## src/rtl/mips_io_bridge.sv

```systemverilog
// mips_io_bridge: address decoder linking the MIPS data port to the TC, IN32 and OUT32 peripherals
module mips_io_bridge #(
  parameter int DEV_COUNT   = 3,
  parameter int DEV_ID_WD   = 2,
  parameter int DEV_ADDR_WD = 8,
  parameter int DEV_TC      = 0,
  parameter int DEV_IN32    = 1,
  parameter int DEV_OUT32   = 2
) (
  input  logic                      clk,
  input  logic                      rst_n,
  input  logic [31:0]               PrAddr,
  input  logic [31:0]               PrWD,
  input  logic                      PrWE,
  output logic [31:0]               PrRD,
  output logic [DEV_ADDR_WD:1]      DevAddr,
  output logic [31:0]               DevWD,
  output logic [DEV_COUNT-1:0]      DevWE,
  input  logic [32*DEV_COUNT-1:0]   DevRD,
  input  logic [DEV_COUNT-1:0]      DevIRQ,
  output logic [5:0]                HWInt,
  output logic                      BusErr
);
  localparam int HI_LSB = DEV_ADDR_WD + DEV_ID_WD;
  localparam int POP = (1 << DEV_COUNT) - 1;
  localparam int NAMED = (1 << DEV_TC) | (1 << DEV_IN32) | (1 << DEV_OUT32);
  localparam logic [2**DEV_ID_WD-1:0] LIVE = (2**DEV_ID_WD)'((NAMED | POP) & POP);
  logic [DEV_ID_WD-1:0] devId;
  logic mapped;
  assign devId = PrAddr[HI_LSB-1:DEV_ADDR_WD];
  assign mapped = ~|PrAddr[31:HI_LSB] & LIVE[devId];
  assign DevAddr = PrAddr[DEV_ADDR_WD-1:0];
  assign DevWD = PrWD;
  always_comb begin
    PrRD = '0;
    DevWE = '0;
    for (int i = 0; i < DEV_COUNT; i++) begin
      if (mapped && devId == DEV_ID_WD'(i)) PrRD = DevRD[32*i +: 32];
      DevWE[i] = PrWE & mapped & (devId == DEV_ID_WD'(i));
    end
  end
  always_ff @(posedge clk or negedge rst_n) begin
    if (!rst_n) begin
      HWInt <= '0;
      BusErr <= 1'b0;
    end else begin
      HWInt <= 6'(DevIRQ);
      BusErr <= BusErr | ~mapped;
    end
  end
endmodule

```

## config.mk

```make
export PLATFORM = ihp-sg13g2
export DESIGN_NAME = mips_io_bridge
export DESIGN_NICKNAME = d
export VERILOG_FILES = /design/src/rtl/mips_io_bridge.sv
export SDC_FILE = /design/constraint.sdc
export NUM_CORES = 1
export LEC_CHECK = 0
export CAP_MARGIN = 40
export CORE_AREA = 20 20 83 86
export DETAILED_ROUTE_END_ITERATION = 8
export DIE_AREA = 0 0 103 106
export DONT_BUFFER_PORTS = 1
export PLACE_DENSITY = 0.78
export REMOVE_ABC_BUFFERS = 1
export SLEW_MARGIN = 20
export SYNTH_ARGS = -nofsm -noshare
export SYNTH_HDL_FRONTEND = slang
export SYNTH_SLANG_ARGS = --single-unit
export TNS_END_PERCENT = 1
```

## constraint.sdc

```tcl
create_clock -name clk -period 1.25 [get_ports clk]
set_clock_uncertainty 0.05 [all_clocks]
set_input_delay 0.25 -clock clk [delete_from_list [all_inputs] [get_ports clk]]
set_output_delay 0.25 -clock clk [all_outputs]
set_load 0.03 [all_outputs]
```

== Word level (Yosys, flattened, before mapping) ==
Index checks and enable logic that the tools add are counted.
Storage, ports and cells
  bits in registers: 4
  input bits: 166
  output and inout bits: 82
  logic and storage cells: 23
Cells by class
  magnitude comparators: 1
  equality and inequality tests: 2
  mux-type cells: 5
  bitwise logic cells: 7
  reduce and logical (&&, ||, !) cells: 6
Operators by type and width (number)
  2-to-1 mux 32 bit: 3
  OR reduction 22 bit: 1
  AND 1 bit: 5
  logical AND 1 bit: 3
  less-than comparator 2 x 3 -> 1 bit, second input constant: 1
  binary-select mux 1 bit (select 2 bit): 1
  == test 2 x 1 -> 1 bit, second input constant: 1
  == test 2 bit, second input constant: 1
  logical NOT 2 bit: 1
  logical NOT 1 bit: 1
  2-to-1 mux 1 bit: 1
  inverter 1 bit: 1
  OR 1 bit: 1

== Depth between registers and ports, before layout ==
Gate-level depths: netlist of the first run.
  word-level depth: 7
  gate-level depth with buffers: 6
  depth with buffers taken out: 3

== Worst setup path after synthesis of the first run ==
Ideal clock, no wire load.
  kind: input-to-output
  start: input PrAddr[30]
  end: output DevWE[0]
  data arrival time: 1.110 ns
  data required time: 0.950 ns
  path slack: -0.160 ns
  stages on the path: 4
  buffers on the path: 1
  cells stage by stage: nor4_2 -> nand4_1 -> buf_4 -> nor4_1
On the way
  word-level cells in the longest chain between the ends: 5
RTL lines
  from (decl): RTL line 12  | input logic [31:0] PrAddr,
  OR reduction 22 bit: RTL line 31  | assign mapped = ~|PrAddr[31:HI_LSB] & LIVE[devId];
  logical NOT 1 bit: RTL line 31
  AND 1 bit: RTL line 31
  AND 1 bit (2 in a row): RTL line 39  | DevWE[i] = PrWE & mapped & (devId == DEV_ID_WD'(i));
  to (decl): RTL line 18  | output logic [DEV_COUNT-1:0] DevWE,
No other way between the ends.

== Final worst setup path of the first run ==
  start: input PrAddr[25]
  end: output PrRD[0]
On the way
  word-level cells in the longest chain between the ends: 7
RTL lines
  OR reduction 22 bit *: RTL line 31
  logical NOT 1 bit *: RTL line 31
  AND 1 bit *: RTL line 31
  logical AND 1 bit: RTL line 38  | if (mapped && devId == DEV_ID_WD'(i)) PrRD = DevRD[32*i +: 32];
  2-to-1 mux 32 bit (2 in a row): RTL line 38
  2-to-1 mux 32 bit *: RTL line 38
  to (decl): RTL line 15  | output logic [31:0] PrRD,
Mark *: on every way between the ends. The rest lies on a longest branch, timed or not.

==> flow_summary_export.csv, run 1 <==
group,metric,value,unit
hold_path,hold_class,"primary input to flip-flop",
critical_path,start_kind,"primary input",
finish,nFillCells,111,
sta,setup_viol,35,
grt,metal3_usage,23.7,%
grt,metal2_usage,32.1,%
sta,tightest_slew,163,ps
routing,drt_iter0_markers,120,
finish,drive_above_1_share,54.1,%
routing,avgRoutedWirePerCell,66.9,um
grt,antenna_found_initial,0,
finish,num_antenna_cells,0,
outcome,violations,"setup timing",
sta,drv_fanout,0,
routing,drtPass1Iterations,4,
synth,ys_warn_count,1,
sta,whs,98.9,ps
sta,slew_violations,0,
critical_path,arrival,1080,ps
clock_network,ctsHtreeMaxLevel,1,
finish,register_area,196,sq um
synth,yosysTopAreaCell,"mux2_1",
placed_design,dp_hpwl,10.8,mm
floorplan,dieArea,10900,sq um
finish,multi_input_area,1690,sq um
finish,nNetsFinal,353,
power_and_ir_drop,total_power,0.416,mW
sta,rsz0062_at_grt,"true",
placed_design,placed_area,3010,sq um
critical_path,critical_path_class,"primary input to output pin",
placed_design,dpl_worst_slack,-180,ps
finish,layoutNonFillerInstCount,185,
synth,syn_inst,179,
clock_network,cts_sinks,4,
clock_network,cts-root-buf,"buf_2",
grt,globalRoute.totalOverflow,0,
routing,ant_nets,0,
floorplan,ios,248,
clock_network,worstSkewPairLatency,130,ps
routing,vias,1590,
synth,syn_avg_cell_area,13.7,sq um
grt,grt_pass1_wl,15.5,mm
sta,period_minus_slack,1380,ps
synth,synth_seq_cells,4,
grt,first_global_vias,1474,
grt,grt_max_degree,37,
routing,routed_wl,12.4,mm
power_and_ir_drop,vdd_drop_max,619,uV
sta,relSlewSlack,93.5,%
critical_path,cp_max_fo,7,
sta,hold_viol_final,0,
finish,syn2layout_area_growth,28.3,%
grt,busiest_layer,"Metal2",
job,maxCapViolations,0,
routing,route.detailed.drc,0,
sta,clock.fmax,0.724,GHz
clock_network,cts_tree,"built",
clock_network,numCtsBuffers,3,
critical_path,worstPathRequired,950,ps
floorplan,tap_cells,0,
placed_design,portBuffers,0,
clock_network,max-clock-path-buffers,2,
sta,fin_setup_tns,-3700,ps
finish,final_core_util,83.4,%
sta,finalWorstSetupSlack,-131,ps
clock_network,path_clk_slew,30,ps
floorplan,initial_core_util,65.0,%
floorplan,dieHeight,106,um
finish,fin_area,3150,sq um
synth,syn-cell-area,2450,sq um
floorplan,placementRows,16,
synth,synth-seq-area-share,7.99,%
sta,fin_crit_sh,110,%
routing,viasPerCell,8.59,
power_and_ir_drop,p_per_area,132,nW/um^2
synth,netlist.area_leader.share,23.7,%
floorplan,die_w,103,um
synth,ys_types,21,
grt,track_usage,14.4,%
synth,synth_area_leaders,"mux2_1 (24%), nor3_2 (20%), buf_1 (15%), a22oi_1 (14%), dfrbpq_1 (8.0%)",
placed_design,place_inst,182,
floorplan,core-area,3770,sq um
grt,metal4_usage,1.33,%
critical_path,endpoint_kind,"output pin",
clock_network,post-cts-setup-buffers,0,
power_and_ir_drop,leakagePower,84.5,nW
placed_design,gp_congestion,0.740,
outcome,status,"complete, but fails checks",
cells in the final DEF, fill, tap and decap left out, drive strengths merged:
cell    netlist  layout
nor3         32      32
buf          61      65
nor2b         1       1
nand3         1       1
a22oi        32      32
inv           1       1
nand4         1       1
mux2         32      32
nand2         2       2
nor4          8       8
nand2b        1       1
or3           1       1
tielo         1       3
nor2          1       1
dfrbpq        4       4
kinds of logic after synthesis:
family          Yosys count  share of synthesized area [%]
simple gates             48                           29.2
mux                      32                           23.7
compound gates           32                           14.2
buf+inv                  62                           24.6
flops                     4                           7.99
other cells               1                          0.296
state kept, by name, indices dropped and copies added, names as in the netlist:
name    flops
HWInt       3
BusErr      1
layout make-up:
class	instances	share of cell area (%)
Tie cell	3	0.692
Clock buffer	3	0.865
Inverter	1	0.173
Timing Repair Buffer	62	38.3
Sequential cell	4	6.22
Multi-Input combinational cell	112	53.8
metal layers:
layer	up-vias	wire, um
Metal1	638	-
Metal2	794	5090
Metal3	150	5800
Metal4	8	1110
Metal5	-	374
path summary, 6_finish.rpt:
kind                             to        from  depth (start not counted)  slack [ps]
max                         PrRD[0]  PrAddr[25]                          6        -130
min in group asynchronous    BusErr       rst_n                          0         170
min                        HWInt[2]   DevIRQ[2]                          0         100
max reg2reg                  BusErr      BusErr                          1         630
max in group asynchronous  HWInt[1]       rst_n                          0         960
min reg2reg                  BusErr      BusErr                          1         420
repair_timing:
item	CTS	global route
endpoints found under the setup margin	35	35
hold buffers	0	0
gates resized for setup	4	8
pin swaps	27	10
synthesized netlist by cell type:
cell type	n
buf_8	1
dfrbpq_1	4
nor2_1	1
tielo	1
nor4_1	4
a22oi_1	32
nor4_2	4
mux2_1	32
inv_1	1
nand4_1	1
nand2_1	2
buf_1	49
nor3_2	30
buf_16	3
nor3_1	2
buf_4	2
buf_2	6
or3_2	1
nor2b_2	1
nand3_1	1
nand2b_1	1
power breakdown:
group / internal [mW] / switching (mW)
Sequential: 0.170 / 0.00592
Clock: 0.0466 / 0.0260
Combinational: 0.0906 / 0.0771
critical path: stages:
cell,delay [ps]
nor4_2,160
nand3_1,170
buf_4,150
buf_4,100
nor3_2,140
buf_8,120
No activity file was read; power rests on OpenSTA's default activity.
==> inputs of run 2 (changes only) <==
Clock period 1.25 ns to 1.4 ns, I/O delays scaled along.
==> flow_summary_export.csv, run 2 (synthesized netlist as in run 1, its figures left out) <==
group,metric,value,unit
critical_path,reg2reg_depth,1,
finish,layout_commonest_cell,"buf_8",
routing,route.detailed.drc,0,
clock_network,path_clk_slew,30,ps
power_and_ir_drop,share_comb_of_total_power,39.3,%
sta,rsz0062_at_grt,"true",
critical_path,path_cells,"nor4_2 > nand3_1 > buf_1 > buf_8 > buf_4 > nor3_2 > buf_8",
hold_path,hold_class,"primary input to flip-flop",
sta,relSlewSlack,92.7,%
floorplan,dieArea,10900,sq um
grt,first_global_vias,1533,
power_and_ir_drop,clock_power_share,19.4,%
floorplan,placementRows,16,
power_and_ir_drop,leakagePower,84.4,nW
routing,drtPass1Iterations,4,
sta,period_minus_slack,1460,ps
finish,layoutNonFillerInstCount,188,
finish,fin_area,3080,sq um
sta,setup_viol,34,
critical_path,endpoint_kind,"output pin",
hold_path,hold_depth,0,
grt,track_usage,14.8,%
clock_network,worstSkewPairLatency,140,ps
finish,drive_above_1_share,52.1,%
critical_path,slowest_delay,150,ps
floorplan,die_w,103,um
critical_path,cpMaxStageDelayCell,"nand3_1",
outcome,status,"complete, but fails checks",
routing,vias,1564,
placed_design,placed_area,2930,sq um
grt,grt_max_degree,37,
grt,globalRoute.totalOverflow,0,
power_and_ir_drop,power_frac_seq,41.4,%
clock_network,cts_hold_buf,0,
finish,layout_common_cells,"buf_8 (37), mux2_1 (32), a22oi_1 (32)",
floorplan,tap_cells,0,
power_and_ir_drop,vdd_drop_max,664,uV
sta,slew_violations,0,
power_and_ir_drop,switchingPower,0.107,mW
critical_path,critical_path.top_delay_family,"buffers and inverters",
power_and_ir_drop,intPower,0.272,mW
floorplan,dieHeight,106,um
clock_network,ctsHtreeMaxLevel,1,
critical_path,arrival,1130,ps
sta,fin_setup_tns,-1100,ps
placed_design,portBuffers,0,
sta,hold_viol_final,0,
sta,tightest_slew,183,ps
sta,drv_fanout,0,
finish,top_register,"HWInt",
finish,syn2layout_area_growth,25.4,%
routing,ant_nets,0,
finish,largest_reg_flops,3,
power_and_ir_drop,p_per_area,123,nW/um^2
critical_path,critical_path_class,"primary input to output pin",
outcome,violations,"setup timing",
grt,antenna_found_initial,0,
clock_network,cts_tree,"built",
floorplan,initial_core_util,65.0,%
grt,grt_pass1_wl,15.7,mm
routing,drt_iter0_markers,178,
finish,reg.largest.list,"HWInt (3), BusErr (1)",
floorplan,core-area,3770,sq um
routing,avgRoutedWirePerCell,66.3,um
sta,fin_crit_sh,104,%
clock_network,numCtsBuffers,3,
power_and_ir_drop,total_power,0.380,mW
clock_network,cts_sinks,4,
power_and_ir_drop,power_switching_share,28.2,%
routing,routed_wl,12.5,mm
critical_path,start_kind,"primary input",
critical_path,cp_max_fo,8,
floorplan,ios,248,
clock_network,max-clock-path-buffers,2,
routing,viasPerCell,8.32,
critical_path,worstPathRequired,1070,ps
sta,clock.fmax,0.685,GHz
finish,nNetsFinal,356,
placed_design,place_inst,179,
placed_design,dp_hpwl,10.3,mm
placed_design,gp_congestion,0.731,
critical_path,cp_common_cell,"buf_8",
job,maxCapViolations,0,
finish,num_antenna_cells,0,
critical_path,path_depth,7,
clock_network,cts-root-buf,"buf_2",
critical_path,crit_buf_inv,4,
sta,finalWorstSetupSlack,-58.9,ps
-- run 2: cell count changes in the layout (fill, tap and decap cells not counted), sizes merged --
cell / before / now
buf: 65 / 68
-- run 2: what timing repair did --
action                     CTS  global route
pin swaps                   21            17
gates resized for setup      3             7
cloned                       0             0
setup buffers                4             2
setup endpoints to repair   28            35
-- run 2: power groups by stage --
| stage | combinational (mW) | sequential, mW | clock [mW] |
|---|---|---|---|
| finish | 0.149 | 0.157 | 0.0735 |
| CTS | 0.139 | 0.157 | 0.0745 |
| floorplan | 0.106 | 0.158 | 0 |
| global placement | 0.129 | 0.158 | 0 |
| detailed placement | 0.137 | 0.158 | 0 |
| global route | 0.156 | 0.157 | 0.0794 |
-- run 2: stage by stage --
stage | setup slack [ps] | util [%] | hold slack [ps]
final | -58.9 | 81.5 | 112
after global routing | -105 | 81.5 | 102
after CTS | -17.4 | 80.0 | 110
after detailed placement | -75.7 | 77.7 | 263
after global placement | 7.76 | 77.7 | 263
after floorplan | -1800 | - | 262
-- run 2: worst paths after layout --
kind | from | endpoint | slack, ps
setup / recovery | PrAddr[13] | PrRD[8] | -60
min in group asynchronous | rst_n | HWInt[1] | 180
setup reg to reg | BusErr | BusErr | 780
hold / removal | DevIRQ[1] | HWInt[1] | 110
max in group asynchronous | rst_n | HWInt[0] | 1090
hold reg to reg | BusErr | BusErr | 420
-- run 2: layout make-up --
cell class                      count  area [sq um]
Multi-Input combinational cell    112          1690
Timing Repair Buffer               65          1140
Fill cell                         131           697
Sequential cell                     4           196
Clock buffer                        3          27.2
Tie cell                            3          21.8
Inverter                            1          5.44
-- run 2: per-layer routing --
layer	routed length [um]	GRT usage [%]	share of wire (%)
Metal2	5400	33.0	43
Metal3	5890	24.4	47
Metal4	791	1.24	6.4
Metal5	374	1.70	3.0
==> inputs of run 3 (changes only) <==
==> constraint.sdc (replaced) <==
create_clock -name clk -period 1.4 [get_ports clk]
set_clock_uncertainty 0.05 [all_clocks]
set_input_delay 0.14 -clock clk [delete_from_list [all_inputs] [get_ports clk]]
set_output_delay 0.14 -clock clk [all_outputs]
set_load 0.03 [all_outputs]
==> flow_summary_export.csv, run 3 (synthesized netlist as in run 1, its figures left out) <==
group,metric,value,unit
clock_network,post-cts-setup-buffers,0,
finish,nNetsFinal,327,
finish,top_register,"HWInt",
critical_path,reg2reg_to,"BusErr",
job,maxCapViolations,0,
clock_network,path_clk_slew,30,ps
grt,antenna_found_initial,0,
floorplan,ios,248,
routing,ant_nets,0,
placed_design,gp_congestion,0.727,
critical_path,slowest_delay,250,ps
finish,final_core_util,62.6,%
floorplan,initial_core_util,65.0,%
finish,layoutNonFillerInstCount,159,
grt,grt_max_degree,37,
sta,drv_fanout,0,
routing,avgRoutedWirePerCell,65.7,um
grt,grt_pass1_wl,13.6,mm
outcome,status,"complete, no violations",
finish,num_antenna_cells,0,
floorplan,dieArea,10900,sq um
finish,drive_above_1_share,35.8,%
placed_design,dp_hpwl,9.58,mm
floorplan,placementRows,16,
routing,wirelength_metal2,4.36,mm
power_and_ir_drop,intPower,0.271,mW
routing,wl_metal4,298,um
sta,slew_violations,0,
sta,fin_crit_sh,93.5,%
power_and_ir_drop,p_per_area,152,nW/um^2
floorplan,tap_cells,0,
critical_path,endpoint_kind,"output pin",
finish,layout_common_cells,"mux2_1 (32), a22oi_1 (32), nor3_2 (30)",
critical_path,r2r_setup_slack,780,ps
grt,first_global_vias,1327,
floorplan,core-area,3770,sq um
hold_path,hold_class,"primary input to async pin",
critical_path,path_cells,"nor4_1 > nand4_1 > buf_1 > buf_2 > nor3_2",
finish,syn2layout_area_growth,-3.70,%
critical_path,cp_max_fo,8,
finish,nFillCells,201,
sta,tightest_slew,275,ps
power_and_ir_drop,leakagePower,105,nW
critical_path,cpMaxStageDelayCell,"nor3_2",
critical_path,reg2reg_from,"BusErr",
clock_network,cts-root-buf,"buf_2",
routing,route.detailed.drc,0,
clock_network,cts_tree,"built",
critical_path,arrival,1120,ps
critical_path,worstPathRequired,1210,ps
sta,fin_setup_tns,0,ps
finish,multi_input_area,1650,sq um
routing,viasPerCell,8.04,
placed_design,portBuffers,0,
finish,reg.largest.list,"HWInt (3), BusErr (1)",
floorplan,dieHeight,106,um
routing,dr_wl_metal3,5.40,mm
critical_path,start_kind,"primary input",
floorplan,die_w,103,um
power_and_ir_drop,clock_power_share,18.5,%
clock_network,numCtsBuffers,3,
sta,relSlewSlack,89.0,%
sta,setup_viol,0,
power_and_ir_drop,switchingPower,0.0883,mW
finish,register_area,196,sq um
sta,hold_viol_final,0,
placed_design,place_inst,153,
clock_network,worstSkewPairLatency,130,ps
grt,globalRoute.totalOverflow,0,
critical_path,critical_path_class,"primary input to output pin",
critical_path,critical_path.top_delay_family,"simple AND/OR/NAND/NOR gates",
routing,drt_iter0_markers,68,
sta,whs,53.5,ps
routing,drtPass1Iterations,4,
sta,rsz0062_at_grt,"false",
sta,clock.fmax,0.764,GHz
routing,vias,1278,
routing,routed_wl,10.4,mm
clock_network,cts_sinks,4,
critical_path,crit_buf_inv,2,
power_and_ir_drop,power_switching_share,24.6,%
clock_network,ctsHtreeMaxLevel,1,
power_and_ir_drop,vdd_drop_max,504,uV
power_and_ir_drop,share_comb_of_total_power,37.8,%
clock_network,max-clock-path-buffers,2,
critical_path,reg2reg_depth,1,
finish,largest_reg_flops,3,
clock_network,cts.repair.resized,0,
grt,track_usage,12.7,%
sta,period_minus_slack,1310,ps
power_and_ir_drop,power_frac_seq,43.7,%
-- run 3: cell count changes in the layout (fill, tap and decap cells not counted), sizes merged --
cell	previous run	this run
buf	68	36
dlygate4sd3	0	3
-- run 3: stage by stage --
step | setup slack, ps | cell area, sq um | power (mW)
after detailed placement | 114 | 2290 | 0.287
after global placement | 187 | 2290 | 0.281
after global routing | 2.79 | 2360 | 0.374
after CTS | 112 | 2360 | 0.357
final | 91.5 | 2360 | 0.360
after floorplan | -1520 | 1870 | 0.263
-- run 3: worst max-delay path by stage --
| stage | endpoint | startpoint | slack [ps] | cells after the start |
|---|---|---|---|---|
| after floorplan | DevWE[0] | PrAddr[16] | -1520 | 3 |
| after global routing | PrRD[6] | PrAddr[16] | 3 | 5 |
| final | PrRD[6] | PrAddr[16] | 90 | 5 |
| after CTS | PrRD[11] | PrAddr[16] | 110 | 5 |
| after detailed placement | PrRD[11] | PrAddr[16] | 110 | 5 |
| after global placement | PrRD[12] | PrAddr[16] | 190 | 5 |
-- run 3: area by class of cell --
cell class | count | share of cell area [%]
Tie cell | 3 | 0.922
Sequential cell | 4 | 8.29
Timing Repair Buffer | 36 | 19.7
Clock buffer | 3 | 1.15
Inverter | 1 | 0.230
Multi-Input combinational cell | 112 | 69.7
-- run 3: per-layer routing --
metal,GRT usage [%],vias to the layer above,part of all wire [%]
Metal1,-,585,-
Metal2,26.8,616,42
Metal3,22.4,63,52
Metal4,0.368,14,2.9
Metal5,1.70,-,3.6
-- run 3: power groups by stage --
stage                     Clock (mW)  Sequential, mW  Combinational [mW]
after global routing          0.0712           0.157               0.146
final                         0.0666           0.157               0.136
after detailed placement           0           0.158               0.128
after CTS                     0.0656           0.157               0.134
after global placement             0           0.158               0.123
after floorplan                    0           0.158               0.106
-- run 3: timing repair --
item	CTS	global route
setup endpoints to repair	0	5
hold endpoints to repair	3	0
hold buffers	3	0
